`config.mk`:
```
export PLATFORM = asap7
export DESIGN_NAME = demux_stream
export DESIGN_NICKNAME = d
export VERILOG_FILES = /design/src/rtl/demux_stream.sv
export SDC_FILE = /design/constraint.sdc
export NUM_CORES = 1
export LEC_CHECK = 0
export ABC_AREA = 1
export BUFFER_PORTS_ARGS = -buffer_cell BUFx2_ASAP7_75t_R
export CORE_MARGIN = 2
export CORE_UTILIZATION = 55
export CORNER = TC
export DETAILED_ROUTE_END_ITERATION = 8
export PLACE_DENSITY = 0.85
export SYNTH_ARGS = -nofsm -noshare
export SYNTH_HDL_FRONTEND = slang
export SYNTH_SLANG_ARGS = --single-unit
```
`constraint.sdc`:
```
# times in ps, capacitances in fF
create_clock -name clk -period 534 [get_ports clk]
set_input_delay 0 -clock clk [delete_from_list [all_inputs] [get_ports clk]]
set_output_delay 0 -clock clk [all_outputs]
set_load 1 [all_outputs]
```
`src/rtl/demux_stream.sv`:
```
// -----------------------------------------------------------------------------
// demux_stream
//
// 1-to-2 valid/ready stream demultiplexer. Each packet arriving on the input
// stream is steered as a whole to output A or output B. The route is taken
// from sel_a on the first beat of a packet (1 = A, 0 = B) and is locked until
// the beat carrying in_last has been accepted. Each output has a single
// registered slot, so either output sustains one beat per cycle.
//
// Parameters:
//   WIDTH  data width of the input and both outputs
//   CNT_W  width of the per-output beat counters (DEMUX_CNT_EN builds only)
//
// Ports:
//   clk, rst                        rising-edge clock, synchronous active-high reset
//   in_valid/in_ready/in_data/in_last/sel_a   input stream and route select
//   out_a_valid/out_a_ready/out_a_data/out_a_last  output slot A
//   out_b_valid/out_b_ready/out_b_data/out_b_last  output slot B
//   cnt_a, cnt_b                    beats loaded into each slot (DEMUX_CNT_EN only)
//   busy                            a multi-beat packet is in progress
//
// Build option:
//   DEMUX_CNT_EN  when defined, adds the wrapping beat counters cnt_a / cnt_b.
// -----------------------------------------------------------------------------
module demux_stream #(
  parameter int WIDTH = 8,
  parameter int CNT_W = 16
) (
  input  logic             clk,
  input  logic             rst,
  input  logic             in_valid,
  output logic             in_ready,
  input  logic [WIDTH-1:0] in_data,
  input  logic             in_last,
  input  logic             sel_a,
  output logic             out_a_valid,
  input  logic             out_a_ready,
  output logic [WIDTH-1:0] out_a_data,
  output logic             out_a_last,
  output logic             out_b_valid,
  input  logic             out_b_ready,
  output logic [WIDTH-1:0] out_b_data,
  output logic             out_b_last,
`ifdef DEMUX_CNT_EN
  output logic [CNT_W-1:0] cnt_a,
  output logic [CNT_W-1:0] cnt_b,
`endif
  output logic             busy
);

  typedef enum logic [1:0] {
    IDLE,
    ROUTE_A,
    ROUTE_B
  } state_t;

  state_t             state_q, state_d;

  logic               a_valid_q, a_valid_d;
  logic [WIDTH-1:0]   a_data_q,  a_data_d;
  logic               a_last_q,  a_last_d;

  logic               b_valid_q, b_valid_d;
  logic [WIDTH-1:0]   b_data_q,  b_data_d;
  logic               b_last_q,  b_last_d;

  logic               target_a;
  logic               slot_a_free;
  logic               slot_b_free;
  logic               accept;
  logic               load_a;
  logic               load_b;

  // Route: sel_a only matters between packets; inside a packet the state
  // register holds the locked destination.
  assign target_a    = (state_q == IDLE) ? sel_a : (state_q == ROUTE_A);

  // A slot can take a new beat if it is empty or is being drained this cycle.
  assign slot_a_free = !a_valid_q || out_a_ready;
  assign slot_b_free = !b_valid_q || out_b_ready;

  // Readiness looks only at the target slot, so a stalled consumer on the
  // other output never blocks the current packet.
  assign in_ready    = target_a ? slot_a_free : slot_b_free;
  assign accept      = in_valid && in_ready;
  assign load_a      = accept &&  target_a;
  assign load_b      = accept && !target_a;

  always_comb begin
    // NOTE: every signal gets a default first so no path leaves it unassigned;
    // that is what keeps this block from inferring latches.
    a_valid_d = a_valid_q;
    a_data_d  = a_data_q;
    a_last_d  = a_last_q;
    b_valid_d = b_valid_q;
    b_data_d  = b_data_q;
    b_last_d  = b_last_q;
    state_d   = state_q;

    // Load wins over drain: a simultaneous drain+load keeps valid high.
    if (load_a) begin
      a_valid_d = 1'b1;
      a_data_d  = in_data;
      a_last_d  = in_last;
    end else if (out_a_ready) begin
      a_valid_d = 1'b0;
    end

    if (load_b) begin
      b_valid_d = 1'b1;
      b_data_d  = in_data;
      b_last_d  = in_last;
    end else if (out_b_ready) begin
      b_valid_d = 1'b0;
    end

    if (accept) begin
      if (in_last) begin
        state_d = IDLE;
      end else if (state_q == IDLE) begin
        state_d = sel_a ? ROUTE_A : ROUTE_B;
      end
    end
  end

  // NOTE: sequential state uses non-blocking assignments only, so every flop
  // samples the pre-edge value of every other flop.
  always_ff @(posedge clk) begin
    if (rst) begin
      // NOTE: the slot data registers are reset too, because the outputs
      // must read as zero after reset, not just be marked invalid.
      state_q   <= IDLE;
      a_valid_q <= 1'b0;
      a_data_q  <= '0;
      a_last_q  <= 1'b0;
      b_valid_q <= 1'b0;
      b_data_q  <= '0;
      b_last_q  <= 1'b0;
    end else begin
      state_q   <= state_d;
      a_valid_q <= a_valid_d;
      a_data_q  <= a_data_d;
      a_last_q  <= a_last_d;
      b_valid_q <= b_valid_d;
      b_data_q  <= b_data_d;
      b_last_q  <= b_last_d;
    end
  end

  assign out_a_valid = a_valid_q;
  assign out_a_data  = a_data_q;
  assign out_a_last  = a_last_q;
  assign out_b_valid = b_valid_q;
  assign out_b_data  = b_data_q;
  assign out_b_last  = b_last_q;
  assign busy        = (state_q != IDLE);

`ifdef DEMUX_CNT_EN
  logic [CNT_W-1:0] cnt_a_q, cnt_a_d;
  logic [CNT_W-1:0] cnt_b_q, cnt_b_d;

  // Counted at load time; the natural CNT_W-bit overflow gives the wrap.
  always_comb begin
    cnt_a_d = cnt_a_q;
    cnt_b_d = cnt_b_q;
    if (load_a) cnt_a_d = cnt_a_q + CNT_W'(1);
    if (load_b) cnt_b_d = cnt_b_q + CNT_W'(1);
  end

  always_ff @(posedge clk) begin
    if (rst) begin
      cnt_a_q <= '0;
      cnt_b_q <= '0;
    end else begin
      cnt_a_q <= cnt_a_d;
      cnt_b_q <= cnt_b_d;
    end
  end

  assign cnt_a = cnt_a_q;
  assign cnt_b = cnt_b_q;
`else
  // Keeps CNT_W referenced in builds without the counters.
  logic [CNT_W-1:0] cnt_unused;
  assign cnt_unused = '0;
`endif

endmodule
```
==> flow_summary_export.csv <==
group,metric,value,unit
min_path,hp-class,"in -> reg",
clock_tree,clk_pin_slew,40,ps
detailed_routing,dr.pass1.iters,3,
timing,tns,0,ps
clock_tree,post_cts_resized,0,
clock_tree,root_buffer,"BUFx2",
detailed_routing,wire_per_inst,1.41,um
layout,num-nets-final,207,
die,dieWidth,9.37,um
synthesis,syn_inst,128,
synthesis,ys_ff_latch,22,
timing,worst_slew_pin_slew,161,ps
die,start_util,58.5,%
worst_setup_path,path_class,"reg -> reg",
synthesis,avgSynthCellArea,0.124,um2
detailed_routing,drc_errors,0,
layout,fillers,152,
timing,period_needed,293,ps
pwr,peakVddDrop,0.00305,V
global_route,grt_start_max_net_pins,20,
synthesis,ys_warn_count,1,
worst_setup_path,cpPeakStageDelay,70,ps
worst_setup_path,slowest_stage,"DFFHQNx1",
clock_tree,cts_tree,"done",
die,dieArea,87.8,um2
detailed_routing,vias,1204,
clock_tree,cts-buffers-inserted,3,
worst_setup_path,cp-end-kind,"flip-flop",
synthesis,yosys.area.top_type,"DFFHQNx1",
timing,finalCritPeriodShare,54.8,%
layout,regArea,6.42,um2
worst_setup_path,startpoint_type,"flip-flop",
worst_setup_path,r2r-end,"out_b_data[6]",
layout,final_util,77.7,%
worst_setup_path,arrival,327,ps
worst_setup_path,crit_fanout,11,
global_route,grt_pass1_wl,548,um
global_route,grt_use_total,4.69,%
timing,max-slew-margin-rel,49.5,%
global_route,grt_pass1_vias,1192,
detailed_routing,antenna_left,0,
synthesis,synth_fp_nets,143,
job,maxCapViolCount,0,
timing,finalSetupViolCount,0,
clock_tree,h-tree-depth,1,
detailed_routing,vias_per_cell,5.26,
timing,max_freq,3410,MHz
worst_setup_path,worstPathCellList,"INVx2 > OAI21x1 > NAND2x1 > NOR2x1 > INVx2 > NAND2x1 > AOI21x1",
worst_setup_path,path_buf_inv,2,
timing,finalHoldViolations,0,
worst_setup_path,r2r_setup_slack,241,ps
clock_tree,clk_path_buf_depth,2,
die,design.portCount,37,
layout,multiInputGateArea,7.17,um2
worst_setup_path,setup.worst_path.start,"state_q[0]",
synthesis,yosysUniqueCellTypes,16,
clock_tree,cts_sinks,22,
synthesis,async_flop_share,0,%
layout,diodes,0,
die,die_y,9.37,um
timing,rsz0062_at_grt,"false",
die,row_count,19,
synthesis,ys_dominant_reg_cell,"DFFHQNx1",
timing,maxSlewViolCount,0,
synthesis,synth_commonest_cells,"30 x INVx1, 22 x DFFHQNx1, 21 x NAND2x1, 20 x AOI21x1, 14 x OAI21x1",
placed_design,routabilityCongestion,0.507,
placed_design,hpwl,249,um
worst_setup_path,crit_cells,7,
global_route,grt-ovfl-total,0,
placed_design,io_buffers,36,
synthesis,synthesis.area,15.9,um2
layout,drive_above_1_share,39.3,%
synthesis,yosysMostFrequentCell,"INVx1",
synthesis,synth_area_leaders,"DFFHQNx1 40%, AOI21x1 15%, NAND2x1 12%",
pwr,p_leak,17.0,nW
worst_setup_path,endpoint,"out_b_data[6]",
layout,area_growth,32.8,%
pwr,power_density,5500,nW/um2
worst_setup_path,r2r_cells,7,
worst_setup_path,path_delay_family,"simple AND/OR/NAND/NOR gates",
detailed_routing,drt_iter0_drc,19,
timing,clock_skew,3.44,ps
worst_setup_path,rr_startpoint,"state_q[0]",
die,core_area,27.1,um2
status,status,"finished, final reports clean",
synthesis,synth.yosys.seq_area_share,40.4,%
worst_setup_path,cp_data_required_time,568,ps
synthesis,synthDominantCellAreaShare,40.4,%
clock_tree,worstSkewPairLatency,48,ps
detailed_routing,routed_wl,322,um
==> area by class of cell <==
class                           instances  share of cell area, %
Clock buffer                            3                   1.04
Sequential cell                        22                   30.4
Inverter                               32                   6.78
Multi-Input combinational cell         69                   34.0
Timing Repair Buffer                   64                   22.1
Tap cell                               38                   5.26
Clock inverter                          1                  0.346
==> cells by family after synthesis <==
| family | synth area share [%] |
|---|---|
| AO/OA/AOI/OAI | 26.3 |
| flip-flops | 40.4 |
| buffers and inverters | 14.4 |
| AND/OR/NAND/NOR | 18.9 |
==> state kept, by name, summed over array words and instances (netlist names) <==
signal	count
out_a_last	1
out_b_last	1
out_a_valid	1
out_b_valid	1
out_a_data	8
out_b_data	8
state_q	2
==> layout by cell type (no fill, tap or decap) <==
| cell type | synthesis | routed |
|---|---|---|
| OAI21x1 | 14 | 14 |
| NAND2x2 | 1 | 1 |
| NOR2x2 | 1 | 1 |
| INVx2 | 2 | 2 |
| NOR2x1 | 9 | 9 |
| INVx3 | 0 | 1 |
| NAND2x1 | 21 | 21 |
| BUFx2 | 1 | 67 |
| DFFHQNx1 | 22 | 22 |
| AOI21x1 | 20 | 20 |
| INVx1 | 30 | 30 |
| OA21x2 | 2 | 2 |
| AND2x2 | 1 | 1 |
==> what timing repair did <==
item,CTS,global route
endpoints found under the setup margin,0,0
hold endpoints to repair,22,0
hold buffers,28,0
setup buffers,0,0
==> where the power goes <==
group,leakage (nW),internal (mW),switching [mW]
sequential,4.93,0.0552,0.00290
clock,0.281,0.00664,0.0152
combinational,11.7,0.0152,0.0207
==> metrics by stage <==
step | power, mW | setup slack [ps] | area [um2] | std cells | hold slack (ps)
after floorplan | 0.0851 | 315 | 15.9 | 128 | 5.93
after global placement | 0.0924 | 255 | 18.7 | 197 | 29.5
final | 0.116 | 241 | 21.1 | 229 | 3.48
after CTS | 0.117 | 243 | 21.1 | 229 | 2.02
after global routing | 0.120 | 227 | 21.1 | 229 | 1.78
after detailed placement | 0.0930 | 247 | 18.7 | 197 | 29.4
==> per-layer routing <==
| metal | routed length [um] | share of wire [%] | track usage (%) | vias to the layer above |
|---|---|---|---|---|
| M1 | - | - | - | 508 |
| M2 | 116 | 36 | 9.17 | 606 |
| M3 | 152 | 47 | 9.33 | 69 |
| M4 | 34 | 11 | 2.50 | 21 |
| M5 | 19 | 5.9 | 1.87 | 0 |
| M6 | 0 | 0 | 0 | 0 |
| M7 | 0 | 0 | 0 | - |
==> worst min-delay path, stage by stage <==
cell,delay [ps]
BUFx2,15
BUFx2,17
BUFx2,19
OAI21x1,12
AOI21x1,9
==> how the worst min path moves through the flow <==
| stage | slack (ps) | start | end | cells after the start |
|---|---|---|---|---|
| 6_report | 3 | in_data[1] | out_a_data[1] | 5 |
| 4_1_cts | 2 | out_a_ready | out_a_valid | 4 |
| 3_5_place_dp | 29 | in_data[6] | out_a_data[6] | 3 |
| 2_1_floorplan | 6 | in_data[0] | out_a_data[0] | 2 |
| 3_3_place_gp | 29 | in_data[2] | out_a_data[2] | 3 |
| 5_1_grt | 2 | in_data[2] | out_a_data[2] | 5 |
Note: power is estimated with default switching activity, not from simulation.
